===== config.mk =====
export PLATFORM = asap7
export DESIGN_NAME = rand_server
export DESIGN_NICKNAME = d
export VERILOG_FILES = /design/src/rtl/rand_server.sv
export SDC_FILE = /design/constraint.sdc
export NUM_CORES = 1
export LEC_CHECK = 0
export BUFFER_PORTS_ARGS = -buffer_cell BUFx2_ASAP7_75t_R
export CAP_MARGIN = 20
export CORE_MARGIN = 1
export CORE_UTILIZATION = 58
export CORNER = TC
export CTS_CLUSTER_DIAMETER = 10
export CTS_CLUSTER_SIZE = 8
export DETAILED_ROUTE_END_ITERATION = 12
export PLACE_DENSITY = 0.92
export SYNTH_ARGS = -nofsm -noshare
export SYNTH_HDL_FRONTEND = slang
export SYNTH_SLANG_ARGS = --single-unit

===== constraint.sdc =====
# times in ps, capacitances in fF
create_clock -name clk -period 635 [get_ports clk]
set_input_delay 95.25 -clock clk [delete_from_list [all_inputs] [get_ports clk]]
set_output_delay 95.25 -clock clk [all_outputs]
set_load 0.5 [all_outputs]

===== src/rtl/rand_server.sv =====
// rand_server: shared 12-bit LFSR draw service, req/ack handshake, mask-and-reject bounded sampling.
// Define RAND_SERVER_RR_EN for round-robin arbitration; otherwise fixed priority, lowest index wins.
module rand_server #(
    parameter int          NREQ    = 4,
    parameter logic [11:0] SEED    = 12'h001,
    parameter int          MAX_TRY = 8
) (
    input  logic               clk,
    input  logic               rst_n,
    input  logic [NREQ-1:0]    req,
    input  logic [12*NREQ-1:0] lim,
    output logic [NREQ-1:0]    ack,
    output logic [11:0]        rnd,
    output logic               busy
);
    localparam int IW = $clog2(NREQ);
    typedef enum logic [1:0] {IDLE, DRAW, RESP} state_t;
    state_t          state_q;
    logic [11:0]     lfsr_q, lfsr_d, lfsr_t;
    logic [IW-1:0]   idx_q, win;
    logic [12:0]     lim_q, lim_d;
    logic [11:0]     mask_q, mask_d, lim_m1, lim_sel, cand, res_q, rnd_q;
    logic [3:0]      tries_q;
    logic [NREQ-1:0] ack_q;
    logic            hit, last;
`ifdef RAND_SERVER_RR_EN
    logic [IW-1:0]   ptr_q;
`endif
    always_comb begin
        lfsr_t = {lfsr_q[6] ^ lfsr_q[4] ^ lfsr_q[1] ^ lfsr_q[0], lfsr_q[11:1]};
        lfsr_d = (lfsr_q == 12'h000) ? 12'hfff : (lfsr_t == 12'hfff) ? 12'h000 : lfsr_t;
    end
`ifdef RAND_SERVER_RR_EN
    // first set request at or after the pointer, wrapping
    always_comb begin
        int c;
        logic found;
        c = 0;
        found = 1'b0;
        win = '0;
        for (int j = 0; j < NREQ; j++) begin
            c = (int'(ptr_q) + j) % NREQ;
            if (!found && req[c]) begin
                found = 1'b1;
                win = IW'(c);
            end
        end
    end
`else
    always_comb begin
        win = '0;
        for (int j = NREQ - 1; j >= 0; j--)
            if (req[j]) win = IW'(j);
    end
`endif
    // bound 0 stands for 4096; mask is L-1 with every bit below its MSB filled
    always_comb begin
        lim_sel = '0;
        for (int i = 0; i < NREQ; i++)
            if (win == IW'(i)) lim_sel = lim[12*i +: 12];
        lim_d = (lim_sel == 12'h000) ? 13'h1000 : {1'b0, lim_sel};
        lim_m1 = 12'(lim_d - 13'd1);
        mask_d = lim_m1 | (lim_m1 >> 1);
        mask_d = mask_d | (mask_d >> 2);
        mask_d = mask_d | (mask_d >> 4);
        mask_d = mask_d | (mask_d >> 8);
    end
    assign cand = lfsr_q & mask_q;
    assign hit  = {1'b0, cand} < lim_q;
    assign last = tries_q == 4'(MAX_TRY - 1);
    always_ff @(posedge clk) begin
        if (!rst_n) begin
            state_q <= IDLE;
            lfsr_q  <= SEED;
            idx_q   <= '0;
            lim_q   <= '0;
            mask_q  <= '0;
            tries_q <= '0;
            res_q   <= '0;
            rnd_q   <= '0;
            ack_q   <= '0;
`ifdef RAND_SERVER_RR_EN
            ptr_q   <= '0;
`endif
        end else begin
            lfsr_q <= lfsr_d;
            ack_q  <= '0;
            case (state_q)
                IDLE: if (|req) begin
                    idx_q   <= win;
                    lim_q   <= lim_d;
                    mask_q  <= mask_d;
                    tries_q <= '0;
                    state_q <= DRAW;
                end
                DRAW: if (hit || last) begin
                    res_q   <= hit ? cand : cand - lim_q[11:0];
                    state_q <= RESP;
                end else begin
                    tries_q <= tries_q + 4'd1;
                end
                RESP: begin
                    ack_q   <= NREQ'(1) << idx_q;
                    rnd_q   <= res_q;
`ifdef RAND_SERVER_RR_EN
                    ptr_q   <= (idx_q == IW'(NREQ - 1)) ? '0 : idx_q + 1'b1;
`endif
                    state_q <= IDLE;
                end
                default: state_q <= IDLE;
            endcase
        end
    end
    assign ack  = ack_q;
    assign rnd  = rnd_q;
    assign busy = state_q != IDLE;
endmodule


===== asap7_excerpts/config.mk =====
# Excerpt of asap7/config.mk
# A value set with ?= is a default, which the design's own settings replace.
export DONT_USE_CELLS          = *x1p*_ASAP7* *xp*_ASAP7*
export DONT_USE_CELLS          += SDF* ICG*
export MIN_ROUTING_LAYER       ?= M2
export MIN_CLK_ROUTING_LAYER   ?= M4
export MAX_ROUTING_LAYER       ?= M7

===== asap7_excerpts/tech.lef =====
# Excerpt of asap7/lef/asap7_tech_1x_201209.lef
LAYER M1
  TYPE ROUTING ;
  DIRECTION VERTICAL ;
  PITCH 0.036 ;
  WIDTH 0.018 ;
END M1
LAYER M2
  TYPE ROUTING ;
  DIRECTION HORIZONTAL ;
  WIDTH 0.018 ;
  PITCH 0.045 0.036 ;
END M2
LAYER M3
  TYPE ROUTING ;
  DIRECTION VERTICAL ;
  PITCH 0.036 ;
  WIDTH 0.018 ;
END M3
LAYER M4
  TYPE ROUTING ;
  DIRECTION HORIZONTAL ;
  PITCH 0.048 ;
  WIDTH 0.024 ;
END M4
LAYER M5
  TYPE ROUTING ;
  DIRECTION VERTICAL ;
  PITCH 0.048 ;
  WIDTH 0.024 ;
END M5
LAYER M6
  TYPE ROUTING ;
  DIRECTION HORIZONTAL ;
  PITCH 0.064 ;
  WIDTH 0.032 ;
END M6
LAYER M7
  TYPE ROUTING ;
  DIRECTION VERTICAL ;
  PITCH 0.064 ;
  WIDTH 0.032 ;
  TYPE ROUTING ;
  DIRECTION VERTICAL ;
END M7
# Excerpt of asap7/lef/asap7sc7p5t_28_R_1x_220121a.lef
SITE asap7sc7p5t
  CLASS CORE ;
  SIZE 0.054 BY 0.270 ;
END asap7sc7p5t

===== asap7_excerpts/setRC.tcl =====
# Excerpt of asap7/setRC.tcl
# Resistance in kohm and capacitance in fF, per um of wire. Final timing uses extracted values instead.
set_layer_rc -layer M2 -resistance 4.62311E-02 -capacitance 1.84542E-01
set_layer_rc -layer M3 -resistance 3.63251E-02 -capacitance 1.53955E-01
set_layer_rc -layer M4 -resistance 2.03083E-02 -capacitance 1.89434E-01
set_layer_rc -layer M5 -resistance 1.93005E-02 -capacitance 1.71593E-01
set_layer_rc -layer M6 -resistance 1.18619E-02 -capacitance 1.76146E-01
set_layer_rc -layer M7 -resistance 1.25311E-02 -capacitance 1.47030E-01
set_wire_rc -signal -resistance 3.23151E-02 -capacitance 1.73323E-01
set_wire_rc -clock -resistance 5.13971E-02 -capacitance 1.44549E-01

===== asap7_excerpts/cells.lib =====
/* Excerpt of the cell library that the flow read, with its values unchanged. It holds, for a
   selection of cell families, the type with the most instances after synthesis of run 1. It also
   covers part of the worst setup path after layout of run 1. Delay tables are given for some arcs
   of that path, cut to the rows and columns near its slews and loads. Where several tables fit an
   arc's edges, the slowest sets its delay; tables that set no delay on this path are left out. The
   other tables are samples, cut to their first index points. All files have the units and
   conditions of the first. Everything else is left out. */
/* asap7/lib/NLDM/asap7sc7p5t_INVBUF_RVT_TT_nldm_220122.lib.gz */
library (asap7sc7p5t_INVBUF_RVT_TT_nldm_211120) {
  delay_model : table_lookup;
  capacitive_load_unit (1,ff);
  leakage_power_unit : "1pW";
  time_unit : "1ps";
  voltage_unit : "1V";
  nom_temperature : 25;
  nom_voltage : 0.7;
  operating_conditions (PVT_0P7V_25C) {
    process : 1;
    temperature : 25;
    voltage : 0.7;
  }
  lu_table_template (delay_template_7x7_x1) {
    variable_1 : input_net_transition;
    variable_2 : total_output_net_capacitance;
  }
  cell (INVx1_ASAP7_75t_R) {
    area : 0.04374;
    leakage_power () {
      value : 51.1588;
    }
    pin (Y) {
      direction : output;
      function : "!A";
      max_capacitance : 46.08;
      timing () {
        related_pin : "A";
        timing_sense : negative_unate;
        timing_type : combinational;
        cell_rise (delay_template_7x7_x1) {
          index_1 ("10, 20, 40, 80");
          index_2 ("1.44, 2.88");
          values ( \
            "11.6159, 17.3129", \
            "15.2686, 21.1646", \
            "20.6986, 28.2361", \
            "28.1233, 38.7407" \
          );
        }
      }
    }
    pin (A) {
      direction : input;
      capacitance : 0.619928;
    }
  }
}
/* asap7/lib/NLDM/asap7sc7p5t_OA_RVT_TT_nldm_211120.lib.gz */
library (asap7sc7p5t_OA_RVT_TT_nldm_211120) {
  lu_table_template (delay_template_7x7_x1) {
    variable_1 : input_net_transition;
    variable_2 : total_output_net_capacitance;
  }
  cell (OA211x2_ASAP7_75t_R) {
    area : 0.11664;
    leakage_power () {
      value : 158.446;
    }
    pin (Y) {
      direction : output;
      function : "(A1 * B * C) + (A2 * B * C)";
      max_capacitance : 92.16;
    }
    pin (A1) {
      direction : input;
      capacitance : 0.488092;
    }
    pin (A2) {
      direction : input;
      capacitance : 0.516908;
    }
    pin (B) {
      direction : input;
      capacitance : 0.393812;
    }
    pin (C) {
      direction : input;
      capacitance : 0.404454;
    }
  }
  cell (OA21x2_ASAP7_75t_R) {
    area : 0.10206;
    pin (Y) {
      direction : output;
      function : "(A1 * B) + (A2 * B)";
      max_capacitance : 92.16;
      timing () {
        related_pin : "A1";
        timing_sense : positive_unate;
        timing_type : combinational;
        cell_rise (delay_template_7x7_x1) {
          index_1 ("20, 40");
          index_2 ("1.44, 2.88, 5.76");
          values ( \
            "25.8528, 29.4723, 35.859", \
            "31.4207, 35.1185, 41.488" \
          );
        }
      }
    }
    pin (A1) {
      direction : input;
      capacitance : 0.554684;
    }
    pin (A2) {
      direction : input;
      capacitance : 0.584891;
    }
    pin (B) {
      direction : input;
      capacitance : 0.572654;
    }
  }
}
/* asap7/lib/NLDM/asap7sc7p5t_SEQ_RVT_TT_nldm_220123.lib */
library (asap7sc7p5t_SEQ_RVT_TT_nldm_220123) {
  lu_table_template (delay_template_7x7) {
    variable_1 : input_net_transition;
    variable_2 : total_output_net_capacitance;
  }
  power_lut_template (passive_power_template_7x1) {
    variable_1 : input_transition_time;
  }
  cell (DFFHQNx1_ASAP7_75t_R) {
    area : 0.2916;
    leakage_power () {
      value : 229.737;
    }
    pin (QN) {
      direction : output;
      function : "IQN";
      max_capacitance : 46.08;
      timing () {
        related_pin : "CLK";
        timing_sense : non_unate;
        timing_type : rising_edge;
        cell_fall (delay_template_7x7) {
          index_1 ("10, 20, 40");
          index_2 ("1.44, 2.88, 5.76");
          values ( \
            "52.3665, 60.6831, 73.1098", \
            "55.6394, 63.9543, 76.3841", \
            "61.2689, 69.5821, 82.014" \
          );
        }
      }
    }
    pin (CLK) {
      direction : input;
      capacitance : 0.474736;
      internal_power () {
        when : "(!D * !QN)";
        fall_power (passive_power_template_7x1) {
          index_1 ("5, 10");
          values ( \
            "0.573837, 0.570405" \
          );
        }
      }
    }
    pin (D) {
      direction : input;
      capacitance : 0.558822;
    }
    ff (IQN,IQNN) {
      clocked_on : "CLK";
      next_state : "!D";
    }
  }
}
/* asap7/lib/NLDM/asap7sc7p5t_SIMPLE_RVT_TT_nldm_211120.lib.gz */
library (asap7sc7p5t_SIMPLE_RVT_TT_nldm_211120) {
  lu_table_template (delay_template_7x7_x1) {
    variable_1 : input_net_transition;
    variable_2 : total_output_net_capacitance;
  }
  cell (AND2x2_ASAP7_75t_R) {
    area : 0.08748;
    leakage_power () {
      value : 149.786;
    }
    pin (Y) {
      direction : output;
      function : "(A * B)";
      max_capacitance : 92.16;
      timing () {
        related_pin : "B";
        timing_sense : positive_unate;
        timing_type : combinational;
        cell_rise (delay_template_7x7_x1) {
          index_1 ("20, 40, 80");
          index_2 ("2.88, 5.76, 11.52");
          values ( \
            "27.6689, 33.958, 45.7099", \
            "32.8519, 39.2134, 50.9233", \
            "39.6315, 46.0417, 57.8838" \
          );
        }
      }
    }
    pin (A) {
      direction : input;
      capacitance : 0.483326;
    }
    pin (B) {
      direction : input;
      capacitance : 0.526322;
    }
  }
  cell (FAx1_ASAP7_75t_R) {
    area : 0.20412;
    pin (CON) {
      direction : output;
      function : "(!A * !B) + (!A * !CI) + (!B * !CI)";
      max_capacitance : 46.08;
      timing () {
        related_pin : "B";
        timing_sense : negative_unate;
        timing_type : combinational;
        when : "(A * !CI)";
        cell_fall (delay_template_7x7_x1) {
          index_1 ("10, 20, 40");
          index_2 ("0.72, 1.44");
          values ( \
            "17.213, 21.5257", \
            "20.4718, 24.7767", \
            "26.1427, 31.0518" \
          );
        }
      }
    }
    pin (SN) {
      direction : output;
      function : "(A * B * !CI) + (A * !B * CI) + (!A * B * CI) + (!A * !B * !CI)";
      max_capacitance : 46.08;
    }
    pin (A) {
      direction : input;
      capacitance : 1.82696;
    }
    pin (B) {
      direction : input;
      capacitance : 1.99671;
    }
    pin (CI) {
      direction : input;
      capacitance : 1.49446;
    }
  }
  cell (NAND2x1_ASAP7_75t_R) {
    area : 0.08748;
    leakage_power () {
      value : 91.2355;
    }
    pin (Y) {
      direction : output;
      function : "(!A) + (!B)";
      max_capacitance : 46.08;
    }
    pin (A) {
      direction : input;
      capacitance : 0.990183;
    }
    pin (B) {
      direction : input;
      capacitance : 0.990331;
    }
  }
  cell (NOR2x1_ASAP7_75t_R) {
    area : 0.08748;
    pin (Y) {
      direction : output;
      function : "(!A * !B)";
      max_capacitance : 46.08;
      timing () {
        related_pin : "B";
        timing_sense : negative_unate;
        timing_type : combinational;
        cell_rise (delay_template_7x7_x1) {
          index_1 ("40, 80");
          index_2 ("2.88, 5.76, 11.52");
          values ( \
            "27.8606, 39.4473, 61.8779", \
            "36.3008, 51.8688, 75.5422" \
          );
        }
      }
    }
    pin (A) {
      direction : input;
      capacitance : 1.00136;
    }
    pin (B) {
      direction : input;
      capacitance : 1.01718;
    }
  }
  cell (OR3x1_ASAP7_75t_R) {
    area : 0.08748;
    pin (Y) {
      direction : output;
      function : "(A) + (B) + (C)";
      max_capacitance : 46.08;
      timing () {
        related_pin : "C";
        timing_sense : positive_unate;
        timing_type : combinational;
        cell_fall (delay_template_7x7_x1) {
          index_1 ("10, 20, 40");
          index_2 ("0.72, 1.44, 2.88");
          values ( \
            "29.074, 32.6708, 38.621", \
            "31.1625, 34.7543, 40.6799", \
            "34.8504, 38.4776, 44.4442" \
          );
        }
      }
    }
    pin (A) {
      direction : input;
      capacitance : 0.591509;
    }
    pin (B) {
      direction : input;
      capacitance : 0.553062;
    }
    pin (C) {
      direction : input;
      capacitance : 0.553348;
    }
  }
}

After elaboration in Yosys (flattened, before gate mapping)
Index checks and enable logic that the tools add are counted. W data, S select, Z words.

Logic and storage cells: 66. Flip-flop bits (word level): 73. Bits of input ports: 54. Output and inout bits: 17.

Reduce and logical (&&, ||, !) cells: 14. Shift operators: 1. Equality and inequality tests: 10. Magnitude comparators: 1. Bitwise logic cells: 9. Add/subtract/negate cells: 3. Muxes and demuxes: 18.

Operators with widths (number): $mux W12 (7); $logic_not A12 Y1 (2); $lt A12 B13 Y1 (1); $mux W13 (1); $and A12 B12 Y12 (1); $eq A12 B12 Y1 const B (1); $mux W2 (6); $or A12 B10 Y12 (1); $or A12 B11 Y12 (1); $or A12 B4 Y12 (1); $or A12 B8 Y12 (1); $sub A12 B1 Y12 const B (1); $sub A12 B12 Y12 (1); $mux W4 (2); $pmux W4 S2 (1); $reduce_and A2 Y1 (4); $eq A2 B2 Y1 const B (3); $ne A2 B2 Y1 const B (3); $add A4 B1 Y4 const B (1); $eq A2 B1 Y1 const B (2); $eq A4 B3 Y1 const B (1); $logic_not A2 Y1 (2); $pmux W2 S2 (1); $reduce_bool A2 Y1 (2); other kinds (7) (9).

Longest topological paths before layout
Gate-level depths: netlist of run 1.

Depth in word-level cells: 16. Mapped depth: 20. Depth with buffers taken out: 20.

Worst setup path before layout of run 1
Ideal clock, no wire load.

Path type: flip-flop to flip-flop. From: register lfsr_q[0]. To: register res_q[11]. Period minus slack after synthesis: 581.0 ps. Arrival: 560.6 ps. Cell stages (with the launch flop): 20. Required time: 614.6 ps. Buffers on the path: 0. Setup time: 20.4 ps. Slack: 54.0 ps. Cell sequence: DFFHQNx1 > NOR2x1 > OR2x2 > FAx1 > INVx1 > FAx1 > MAJx2 > AOI21x1 > OA21x2 > MAJx2 > MAJx2 > MAJx2 > FAx1 > INVx1 > AND2x2 > OAI21x1 > NAND2x1 > INVx1 > OA211x2 > AOI211x1.

Longest elaborated chain between the ends: 4. Elaborated cells between the ends (all ways): 6.

RTL lines: start, declared (RTL line 19) `logic [11:0] lfsr_q, lfsr_d, lfsr_t;`; start signal, assigned (RTL line 86) `lfsr_q <= lfsr_d;`; $and A12 B12 Y12 (*) (RTL line 68) `assign cand = lfsr_q & mask_q;`; $lt A12 B13 Y1 (RTL line 69) `assign hit = {1'b0, cand} < lim_q;`; $logic_or A1 B1 Y1 (RTL line 96) `DRAW: if (hit || last) begin`; $reduce_and A2 Y1 (no line); end signal, assigned (RTL line 97) `res_q <= hit ? cand : cand - lim_q[11:0];`; end, declared (RTL line 22) `logic [11:0] mask_q, mask_d, lim_m1, lim_sel, cand, res_q, rnd_q;`.

Mark *: on every way between the ends. The rest lies on a longest branch, timed or not. A chain may end at the register's enable or synchronous reset.

Final worst setup path of run 1
From: register lfsr_q[1]. To: register tries_q[2].

Longest elaborated chain between the ends: 5.

RTL lines: $and A12 B12 Y12 (RTL line 68); $lt A12 B13 Y1 (RTL line 69); $logic_or A1 B1 Y1 (RTL line 96); $ne A2 B2 Y1 (no line); $reduce_and A3 Y1 (no line); end signal, assigned (RTL line 100) `tries_q <= tries_q + 4'd1;`; end, declared (RTL line 23) `logic [3:0] tries_q;`.

No other way between the ends.

Cells and area after synthesis of run 1, for the excerpt's cell types
Instances and area: DFFHQNx1 (number 73, total area 21.287 um2); NAND2x1 (number 48, total area 4.199 um2); OA211x2 (number 42, total area 4.899 um2); INVx1 (number 41, total area 1.793 um2); AND2x2 (number 32, total area 2.799 um2); NOR2x1 (number 27, total area 2.362 um2); OA21x2 (number 21, total area 2.143 um2); OR3x1 (number 8, total area 0.700 um2); FAx1 (number 5, total area 1.021 um2); types not in the excerpt (33) (number 178, total area 21.841 um2); total (number 475, total area 63.044 um2).

Slew, load and delay along the final worst setup path of run 1
Extracted parasitics: loads include the wires, and delays are computed at the effective capacitance, not at the whole load.

Path type: flip-flop to flip-flop. Clock arrival at the launching flip-flop: 63.7 ps.

Arc by arc: DFFHQNx1 (timing arc CLK -> QN, edge in and out rise -> fall, wire delay to the input 0.0 ps, input slew 34.8 ps, load 4.08 fF, arc delay 73.2 ps, arrival at the output 136.8 ps); NOR2x1 (timing arc B -> Y, edge in and out fall -> rise, wire delay to the input 0.4 ps, input slew 44.3 ps, load 3.26 fF, arc delay 30.2 ps, arrival at the output 167.5 ps); FAx1 (timing arc B -> CON, edge in and out rise -> fall, wire delay to the input 0.3 ps, input slew 39.4 ps, load 0.86 fF, arc delay 26.9 ps, arrival at the output 194.6 ps); INVx1 (timing arc A -> Y, edge in and out fall -> rise, wire delay to the input 0.1 ps, input slew 29.1 ps, load 1.60 fF, arc delay 18.4 ps, arrival at the output 213.1 ps); FAx1 (timing arc CI -> CON, edge in and out rise -> fall, wire delay to the input 0.2 ps, input slew 21.6 ps, load 2.82 fF, arc delay 31.8 ps, arrival at the output 245.1 ps); MAJx2 (timing arc B -> Y, edge in and out fall -> fall, wire delay to the input 0.2 ps, input slew 50.3 ps, load 1.24 fF, arc delay 41.3 ps, arrival at the output 286.5 ps); AOI21x1 (timing arc A1 -> Y, edge in and out fall -> rise, wire delay to the input 0.1 ps, input slew 12.1 ps, load 1.44 fF, arc delay 14.5 ps, arrival at the output 301.1 ps); OA21x2 (timing arc A1 -> Y, edge in and out rise -> rise, wire delay to the input 0.1 ps, input slew 23.0 ps, load 1.62 fF, arc delay 27.1 ps, arrival at the output 328.3 ps); MAJx2 (timing arc B -> Y, edge in and out rise -> rise, wire delay to the input 0.2 ps, input slew 13.1 ps, load 2.33 fF, arc delay 29.0 ps, arrival at the output 357.5 ps); MAJx2 (timing arc C -> Y, edge in and out rise -> rise, wire delay to the input 0.2 ps, input slew 17.7 ps, load 1.03 fF, arc delay 25.2 ps, arrival at the output 382.9 ps); MAJx2 (timing arc C -> Y, edge in and out rise -> rise, wire delay to the input 0.1 ps, input slew 12.2 ps, load 1.64 fF, arc delay 25.4 ps, arrival at the output 408.4 ps); FAx1 (timing arc CI -> CON, edge in and out rise -> fall, wire delay to the input 0.1 ps, input slew 13.8 ps, load 2.17 fF, arc delay 25.5 ps, arrival at the output 434.0 ps); INVx1 (timing arc A -> Y, edge in and out fall -> rise, wire delay to the input 0.1 ps, input slew 42.8 ps, load 2.26 fF, arc delay 25.6 ps, arrival at the output 459.6 ps); AND2x2 (timing arc B -> Y, edge in and out rise -> rise, wire delay to the input 0.1 ps, input slew 30.5 ps, load 6.42 fF, arc delay 37.8 ps, arrival at the output 497.5 ps); OAI21x1 (timing arc B -> Y, edge in and out rise -> fall, wire delay to the input 0.8 ps, input slew 34.4 ps, load 2.46 fF, arc delay 21.8 ps, arrival at the output 520.1 ps); OR3x1 (timing arc C -> Y, edge in and out fall -> fall, wire delay to the input 0.3 ps, input slew 25.7 ps, load 0.59 fF, arc delay 31.5 ps, arrival at the output 551.9 ps); AND2x2 (timing arc A -> Y, edge in and out fall -> fall, wire delay to the input 0.0 ps, input slew 11.5 ps, load 4.25 fF, arc delay 27.8 ps, arrival at the output 579.8 ps); OR3x1 (timing arc C -> Y, edge in and out fall -> fall, wire delay to the input 0.4 ps, input slew 21.9 ps, load 1.83 fF, arc delay 36.6 ps, arrival at the output 616.8 ps); NAND2x1 (timing arc B -> Y, edge in and out fall -> rise, wire delay to the input 0.2 ps, input slew 20.5 ps, load 0.74 fF, arc delay 13.5 ps, arrival at the output 630.5 ps); AND3x1 (timing arc B -> Y, edge in and out rise -> rise, wire delay to the input 0.1 ps, input slew 17.9 ps, load 0.66 fF, arc delay 25.6 ps, arrival at the output 656.2 ps).

Arrival: 656.2 ps. Required time: 685.2 ps. Slack: 29.0 ps.

==> results.json, run 1 <==
{
  "status": "finished, final reports clean",
  "slowest_delay_ps": 73,
  "h-tree-depth": 3,
  "firstDrtPassIters": 5,
  "clkSinkCount": 73,
  "fp.dieH_um": 12.4,
  "cts_buffers": 9,
  "port_buffers": 70,
  "fp.dieW_um": 12.4,
  "std_cell_rows": 38,
  "min_path_type": "flop to flop",
  "clk_pin_slew_ps": 35,
  "wl_per_cell_um": 1.90,
  "syn_area_per_cell_um2": 0.133,
  "cp_common_cell": "MAJx2",
  "drive_gt1_frac": 0.424,
  "synthTopCellsByArea": "DFFHQNx1 (34%), OA211x2 (7.8%), NAND2x1 (6.7%)",
  "slew_headroom": 0.452,
  "postCtsSetupBuffers": 0,
  "worst_slack_ps": 29.0,
  "setup_viol": 0,
  "required_ps": 685,
  "hold_violations": 0,
  "grt_max_degree": 49,
  "cts_resized": 0,
  "layout_min_cycle_time_ps": 606,
  "worstSetupStartpointType": "flop",
  "fin_area_um2": 70.2,
  "fmax_mhz": 1650,
  "whs_endpoint": "ack[2]$_SDFF_PN0_",
  "hpwl_um": 923,
  "powerDensity_nw_per_um2": 8710,
  "finalWeightedCongestion": 0.611,
  "num_vias": 4421,
  "diodes": 0,
  "fp.dieArea_um2": 154,
  "rr_endpoint": "tries_q[2]$_SDFFE_PN0P_",
  "critPathCaptureType": "flop",
  "ctsHoldBuffers": 0,
  "area_delta_synth_final_pct": 11.4,
  "synth_cells": 475,
  "crit_type": "flop to flop",
  "crit_path_start": "lfsr_q[1]$_SDFF_PN0_",
  "ant_nets": 0,
  "ys_seq_area_frac": 0.338,
  "path_max_fanout": 8,
  "syn-cell-area_um2": 63.0,
  "maxCapViolations": 0,
  "synth_warnings": 1,
  "rsz0062_at_grt": "no",
  "synth_top_area_frac": 0.338,
  "rrSetupSlack_ps": 29,
  "hold_depth": 1,
  "path_buf_inv": 2,
  "max_slew.worst_pin.slew_ps": 175,
  "clock_latency_ps": 65,
  "cts_root_buf": "BUFx2",
  "reg2reg_from": "lfsr_q[1]$_SDFF_PN0_",
  "leakage_nw": 56.8,
  "grt_overflow": 0,
  "crit_slowest_cell": "DFFHQNx1",
  "grt_usage": 0.0957,
  "io_pins": 71,
  "nets": 589,
  "synth.largest_area_cell": "DFFHQNx1",
  "ys_types": 42,
  "synthSimpleGateAreaFrac": 0.243,
  "avgViaCountPerCell": 7.24,
  "grt_pass1_wl_mm": 1.93,
  "ir_drop_mv": 4.16,
  "fin_tns_setup_ps": 0,
  "synth-compound-area-share": 0.265,
  "synth_nets": 534,
  "place_ws_ps": 39.3,
  "drt_iter0_drc": 95,
  "start_util": 0.593,
  "cp_top_family": "adder cells",
  "drc": 0,
  "cp.arrival_ps": 656,
  "yosys_register_bits": 73,
  "coreArea_um2": 106,
  "hp-start": "idx_q[0]$_SDFFE_PN0P_",
  "dpl_cell_area_um2": 68.4,
  "synth_fa_ha_area_frac": 0.0266,
  "synth-xor-area-share": 0.0617,
  "cts_buffer_depth": 2,
  "cts_tree": "done",
  "path_cells": "NOR2x1, FAx1, INVx1, FAx1, MAJx2, AOI21x1, OA21x2, MAJx2, MAJx2, MAJx2, FAx1, INVx1, AND2x2, OAI21x1, OR3x1, AND2x2, OR3x1, NAND2x1, AND3x1",
  "synth_comb_area_leader": "compound AO/OA/AOI/OAI gates",
  "grt_pass1_vias": 4259,
  "clock-skew-final_ps": 6.54,
  "maxSlewViolCount": 0,
  "drt_wl_total_mm": 1.16,
  "worst_hold_slack_ps": 56.8,
  "finalCritPeriodShare": 0.954,
  "reg2reg_depth": 19
}
[layout make-up]
class / instances / area (um^2)
Clock buffer: 14 / 1.74
Clock inverter: 2 / 0.146
Fill cell: 471 / 36.1
Inverter: 41 / 1.79
Multi-Input combinational cell: 331 / 37.6
Sequential cell: 73 / 21.3
Tap cell: 76 / 2.22
Timing Repair Buffer: 74 / 5.45
[cells in the mapped netlist (all sizes together)]
cell type	instances
AND2	32
AND3	11
AND4	15
AND5	6
AO21	18
AO22	4
AO221	6
AO32	5
AOI21	9
AOI211	8
AOI22	2
AOI221	8
BUF	30
DFFHQN	73
FA	5
INV	41
MAJ	5
NAND2	48
NAND3	1
NOR2	28
NOR3	3
OA21	21
OA211	42
OA22	1
OA222	1
OA31	3
OAI21	4
OAI22	2
OR2	5
OR3	8
OR4	5
OR5	1
XNOR2	21
XOR2	3
[cell usage in the layout, fill, tap and decap left out, types with 9 or more instances in the layout]
cell      Yosys  routed
AND2x2       32      32
AND3x1       10      10
AND4x1       14      14
AO21x1       18      18
AOI21x1       9       9
BUFx2        27      79
DFFHQNx1     73      73
INVx1        41      41
NAND2x1      48      48
NOR2x1       27      27
OA211x2      42      42
OA21x2       21      21
XNOR2x2      18      18
[stage by stage]
step,util,instances,power [mW]
after global placement,0.643,595,0.513
final,0.660,611,0.612
after global routing,0.660,611,0.631
after CTS,0.660,611,0.611
after detailed placement,0.643,595,0.519
after floorplan,-,475,0.487
[logic make-up after synthesis]
group	Yosys count
simple gates	163
buf+inv	71
xor+xnor	24
fa+ha+maj	10
flops	73
compound gates	134
[sequential cells by signal, summed over array words and instances, names as in the netlist]
signal and flops:
tries_q 4, rnd 12, ack 4, res_q 12
mask_q 12, lfsr_q 12, state_q 2, lim_q 13
idx_q 2
[power breakdown]
group,total [mW],switching (mW),internal (mW),leakage [nW]
logic,0.279,0.133,0.146,38.0
registers,0.236,0.0380,0.198,16.4
clock network,0.0965,0.0467,0.0498,2.37
[layer usage]
metal	part of all wire	global-route usage	wire, um	up-vias
M7	0	0	0	-
M4	0.13	0.0482	155	19
M3	0.50	0.203	581	276
M2	0.35	0.195	403	2349
M5	0.016	0.0199	18	0
M1	-	-	-	1777
M6	0	0	0	0
[worst max-delay path by stage]
| stage | endpoint | cells past startpoint |
|---|---|---|
| after detailed placement | tries_q[2]$_SDFFE_PN0P_ | 20 |
| after CTS | tries_q[2]$_SDFFE_PN0P_ | 20 |
| after global routing | tries_q[2]$_SDFFE_PN0P_ | 20 |
| final | tries_q[2]$_SDFFE_PN0P_ | 19 |
| after floorplan | res_q[11]$_SDFFE_PN0P_ | 19 |
| after global placement | tries_q[2]$_SDFFE_PN0P_ | 20 |
Note: power is estimated with default switching activity, not from simulation.
==> inputs of run 2 (changes only) <==
CORE_UTILIZATION = 60   (was 58)
CTS_BUF_LIST = BUFx2_ASAP7_75t_R BUFx4_ASAP7_75t_R BUFx8_ASAP7_75t_R   (was unset)
PLACE_DENSITY = 0.94   (was 0.92)
clock period = 710 ps   (was 635 ps; I/O delays follow)
==> run 2 against run 1 <==
Against the previous run: non-clock buffer count decreased by 1; utilization increased by 2.2 points; sequential power decreased by 11%; critical endpoint is now res_q[1]$_SDFFE_PN0P_; critical path type unchanged; critical path depth unchanged; global-route usage increased by 0.059 points.
==> results.json, run 2 (same netlist as run 1, synthesis figures left out) <==
{
  "std_cell_rows": 37,
  "fmax_mhz": 1520,
  "fin_area_um2": 69.5,
  "finish.utilization": 0.682,
  "largest_reg_flops": 13,
  "ctsHoldBuffers": 0,
  "critPathCaptureType": "flop",
  "grt_overflow": 0,
  "slowest_delay_ps": 68,
  "place_inst": 592,
  "maxSlewViolCount": 0,
  "fp.dieW_um": 12.3,
  "max_slew.worst_pin.slew_ps": 162,
  "diodes": 0,
  "cts_buffers": 9,
  "worst_hold_slack_ps": 59.3,
  "worstSetupStartpointType": "flop",
  "cp_top_family": "adder cells",
  "postCtsSetupBuffers": 0,
  "ir_drop_mv": 2.73,
  "dpl_cell_area_um2": 68.2,
  "num_vias": 4396,
  "maxCapViolations": 0,
  "powerDensity_nw_per_um2": 7560,
  "fp.dieArea_um2": 150,
  "clock_latency_ps": 65,
  "cp.arrival_ps": 705,
  "firstDrtPassIters": 4,
  "start_util": 0.618,
  "clk_pin_slew_ps": 34,
  "layout_commonest_cell": "BUFx2",
  "port_buffers": 70,
  "drt_iter0_drc": 98,
  "cts_buffer_depth": 2,
  "crit_slowest_cell": "NAND2x1",
  "clock-skew-final_ps": 6.42,
  "grt_max_degree": 49,
  "place_ws_ps": 70.1,
  "worst_slack_ps": 51.3,
  "path_cells": "NOR2x1, OR2x2, FAx1, INVx1, FAx1, MAJx2, AOI21x1, OA21x2, MAJx2, MAJx2, MAJx2, FAx1, INVx1, AND2x2, OAI21x1, NAND2x1, INVx1, OA211x2, AOI211x1",
  "crit_type": "flop to flop",
  "status": "finished, final reports clean",
  "area_delta_synth_final_pct": 10.3,
  "hpwl_um": 919,
  "avgViaCountPerCell": 7.24,
  "cts_root_buf": "BUFx2",
  "drt_wl_total_mm": 1.16,
  "grt_usage": 0.0963,
  "rsz0062_at_grt": "no",
  "required_ps": 756,
  "cts_tree": "done",
  "layout_common_cells": "BUFx2 (81), DFFHQNx1 (73), NAND2x1 (48), OA211x2 (42), INVx1 (41)",
  "coreArea_um2": 102,
  "grt_pass1_vias": 4233,
  "ant_nets": 0,
  "nets": 588,
  "total_power_mw": 0.525,
  "drive_gt1_frac": 0.422,
  "clkSinkCount": 73,
  "fin_tns_setup_ps": 0,
  "finalWeightedCongestion": 0.572,
  "fp.dieH_um": 12.3,
  "h-tree-depth": 3,
  "grt_pass1_wl_mm": 1.92,
  "cp_common_cell": "MAJx2",
  "drc": 0,
  "top_register": "lim_q",
  "layout_min_cycle_time_ps": 659,
  "path_max_fanout": 16,
  "slew_headroom": 0.494,
  "cts_resized": 0,
  "hold_violations": 0,
  "min_path_type": "flop to flop",
  "path_buf_inv": 3,
  "wl_per_cell_um": 1.90,
  "stdcell_count": 607,
  "leakage_nw": 55.7,
  "io_pins": 71,
  "setup_viol": 0,
  "finalCritPeriodShare": 0.928
}
## run 2: layout make-up
| cell class | instances | area [um^2] |
|---|---|---|
| clock inverters | 2 | 0.160 |
| flip-flops and latches | 73 | 21.3 |
| fillers | 490 | 32.4 |
| multi-input cells | 331 | 37.6 |
| clock buffers | 13 | 1.15 |
| repair buffers | 73 | 5.37 |
| inverters | 41 | 1.79 |
| well taps | 74 | 2.16 |
## run 2: report_power, final
part	leakage, nW	switching (mW)	total (mW)	internal [mW]
Clock	1.41	0.0398	0.0658	0.0260
Sequential	16.4	0.0326	0.210	0.177
Combinational	37.9	0.119	0.250	0.131
## run 2: worst paths after layout
path | start | to | slack, ps | cells after the start
min reg2reg | idx_q[0]$_SDFFE_PN0P_ | ack[0]$_SDFF_PP0_ | 59 | 1
min | idx_q[0]$_SDFFE_PN0P_ | ack[0]$_SDFF_PP0_ | 59 | 1
max reg2reg | lfsr_q[0]$_SDFF_PP1_ | res_q[1]$_SDFFE_PN0P_ | 51 | 19
max | lfsr_q[0]$_SDFF_PP1_ | res_q[1]$_SDFFE_PN0P_ | 51 | 19
## run 2: worst reg2reg max path: stages (launching register included)
cell and delay [ps]:
DFFHQNx1 68, NOR2x1 20, OR2x2 25, FAx1 16, INVx1 18, FAx1 32, MAJx2 41, AOI21x1 14
OA21x2 26, MAJx2 29, MAJx2 26, MAJx2 25, FAx1 24, INVx1 25, AND2x2 38, OAI21x1 22
NAND2x1 69, INVx1 52, OA211x2 56, AOI211x1 15
## run 2: routing by layer
| layer | share of wire | GRT usage | routed length, um |
|---|---|---|---|
| M4 | 0.12 | 0.0398 | 140 |
| M6 | 0 | 0 | 0 |
| M5 | 0.014 | 0.0285 | 16 |
| M3 | 0.52 | 0.204 | 596 |
| M7 | 0 | 0 | 0 |
| M2 | 0.35 | 0.196 | 402 |
==> inputs of run 3 (changes only) <==
CORE_UTILIZATION = 50   (was 60)
PLACE_DENSITY = 0.83   (was 0.94)
==> run 3 against run 2 <==
Against the previous run: clock power grew 9.9%; worst setup slack gained 43 ps; sequential share of layout area shrank 0.18 points; clock-buffer cell count shrank 3; critical endpoint is now res_q[3]$_SDFFE_PN0P_; first-iteration DRC count shrank 17%; routed wire length shrank 3.5%; power grew 0.95%; critical path depth is the same; combinational power is essentially flat; final cell count grew 1.5%; non-clock buffer count is the same; register-to-register slack gained 43 ps.
==> results.json, run 3 (same netlist as run 1, synthesis figures left out) <==
{
  "num_vias": 4280,
  "drc": 0,
  "fmax_mhz": 1630,
  "rrSetupSlack_ps": 95,
  "p_sw_frac": 0.363,
  "firstDrtPassIters": 4,
  "std_cell_rows": 41,
  "finalWeightedCongestion": 0.609,
  "combPwrFrac": 0.466,
  "stdcell_count": 616,
  "reg2reg_depth": 19,
  "postCtsSetupBuffers": 0,
  "grt_pass1_vias": 4152,
  "maxCapViolations": 0,
  "place_inst": 600,
  "drt_wl_total_mm": 1.12,
  "finish.utilization": 0.565,
  "clock_latency_ps": 63,
  "grt_pass1_wl_mm": 1.85,
  "drive_gt1_frac": 0.423,
  "cts_root_buf": "BUFx4",
  "cts_buffer_depth": 2,
  "wl_per_cell_um": 1.81,
  "layout_commonest_cell": "DFFHQNx1",
  "clock-skew-final_ps": 4.53,
  "largest_reg_flops": 13,
  "cts_resized": 0,
  "dpl_cell_area_um2": 68.5,
  "worstSetupStartpointType": "flop",
  "fp.dieArea_um2": 175,
  "layout_min_cycle_time_ps": 615,
  "rsz0062_at_grt": "no",
  "avgViaCountPerCell": 6.95,
  "place_ws_ps": 105,
  "setup_viol": 0,
  "worst_slack_ps": 94.7,
  "fp.dieW_um": 13.2,
  "fin_tns_setup_ps": 0,
  "port_buffers": 70,
  "cts_tree": "done",
  "total_power_mw": 0.530,
  "ctsHoldBuffers": 0,
  "cp.arrival_ps": 660,
  "powerDensity_nw_per_um2": 7580,
  "h-tree-depth": 3,
  "rr_endpoint": "res_q[3]$_SDFFE_PN0P_",
  "layout_common_cells": "DFFHQNx1 (73), BUFx2 (70), NAND2x1 (48), OA211x2 (42), INVx1 (41)",
  "leakage_nw": 56.0,
  "crit_end": "res_q[3]$_SDFFE_PN0P_",
  "busiest_layer": "M2",
  "crit_type": "flop to flop",
  "hpwl_um": 898,
  "nets": 588,
  "maxSlewViolCount": 0,
  "clkSinkCount": 73,
  "switching_power_mw": 0.192,
  "clk_pin_slew_ps": 23,
  "area_delta_synth_final_pct": 10.9,
  "fp.dieH_um": 13.2,
  "status": "finished, final reports clean",
  "worst_hold_slack_ps": 60.1,
  "grt_use_m4": 0.0378,
  "hold_violations": 0,
  "fin_area_um2": 69.9,
  "top_register": "lim_q",
  "start_util": 0.509,
  "grt_overflow": 0,
  "p_seq_frac": 0.398,
  "critPathCaptureType": "flop",
  "p_int_mw": 0.338,
  "max_slew.worst_pin.slew_ps": 162,
  "finalCritPeriodShare": 0.867,
  "grt_usage": 0.0791,
  "required_ps": 755,
  "reg2reg_from": "lfsr_q[1]$_SDFF_PN0_",
  "grt_max_degree": 49,
  "min_path_type": "flop to flop",
  "num-fill-cells": 596,
  "ant_nets": 0,
  "ir_drop_mv": 4.31,
  "use_m3": 0.159,
  "drt_iter0_drc": 81,
  "diodes": 0,
  "io_pins": 71,
  "cts_buffers": 9,
  "crit_path_start": "lfsr_q[1]$_SDFF_PN0_",
  "m2_usage": 0.170,
  "slew_headroom": 0.493,
  "coreArea_um2": 124,
  "clkPwrFrac": 0.136,
  "path_max_fanout": 19
}
==> run 3: cell types whose count changed in the layout (fill, tap and decap cells not counted) <==
cell,delta
BUFx2,-11
BUFx4,+9
BUFx8,-1
INVx2,+3
INVx3,+2
INVx4,-1
==> run 3: worst max-delay path, stage by stage, from the launching register on <==
cell and delay [ps]:
DFFHQNx1 70, NOR2x1 31, FAx1 26, INVx1 18, FAx1 31, MAJx2 41, AOI21x1 13, OA21x2 26
MAJx2 28, MAJx2 25, MAJx2 25, FAx1 24, INVx1 25, AND2x2 37, OAI21x1 21, NAND2x1 14
BUFx3 40, INVx1 33, OA211x2 47, AOI211x1 15
==> run 3: power by group through the flow <==
| stage | clock [mW] | sequential (mW) | combinational (mW) |
|---|---|---|---|
| CTS | 0.0724 | 0.211 | 0.247 |
| finish | 0.0723 | 0.211 | 0.247 |
| global placement | 0 | 0.216 | 0.243 |
| detailed placement | 0 | 0.216 | 0.247 |
| global route | 0.0764 | 0.213 | 0.259 |
| floorplan | 0 | 0.209 | 0.227 |
==> run 3: area by class of cell <==
class	instances	area [um^2]	share of cell area
clock inverter	6	0.394	0.00563
clock buffer	10	1.09	0.0156
inverter	41	1.79	0.0256
timing repair buffer	73	5.37	0.0767
multi-input combinational	331	37.6	0.538
sequential	73	21.3	0.304
tap	82	2.39	0.0342
==> run 3: worst min-delay path by stage <==
stage	end	slack, ps	depth (start not counted)	from
floorplan	ack[2]$_SDFF_PN0_	59	1	idx_q[0]$_SDFFE_PN0P_
global placement	res_q[1]$_SDFFE_PN0P_	60	1	res_q[1]$_SDFFE_PN0P_
detailed placement	mask_q[4]$_SDFFE_PN0P_	60	1	mask_q[4]$_SDFFE_PN0P_
CTS	ack[0]$_SDFF_PP0_	61	1	idx_q[0]$_SDFFE_PN0P_
global route	res_q[1]$_SDFFE_PN0P_	61	1	res_q[1]$_SDFFE_PN0P_
finish	res_q[1]$_SDFFE_PN0P_	60	1	res_q[1]$_SDFFE_PN0P_
==> run 3: metal layers <==
| metal | wire (um) | part of all wire |
|---|---|---|
| M2 | 442 | 0.40 |
| M3 | 537 | 0.48 |
| M4 | 119 | 0.11 |
| M5 | 16 | 0.014 |
| M6 | 0 | 0 |
| M7 | 0 | 0 |
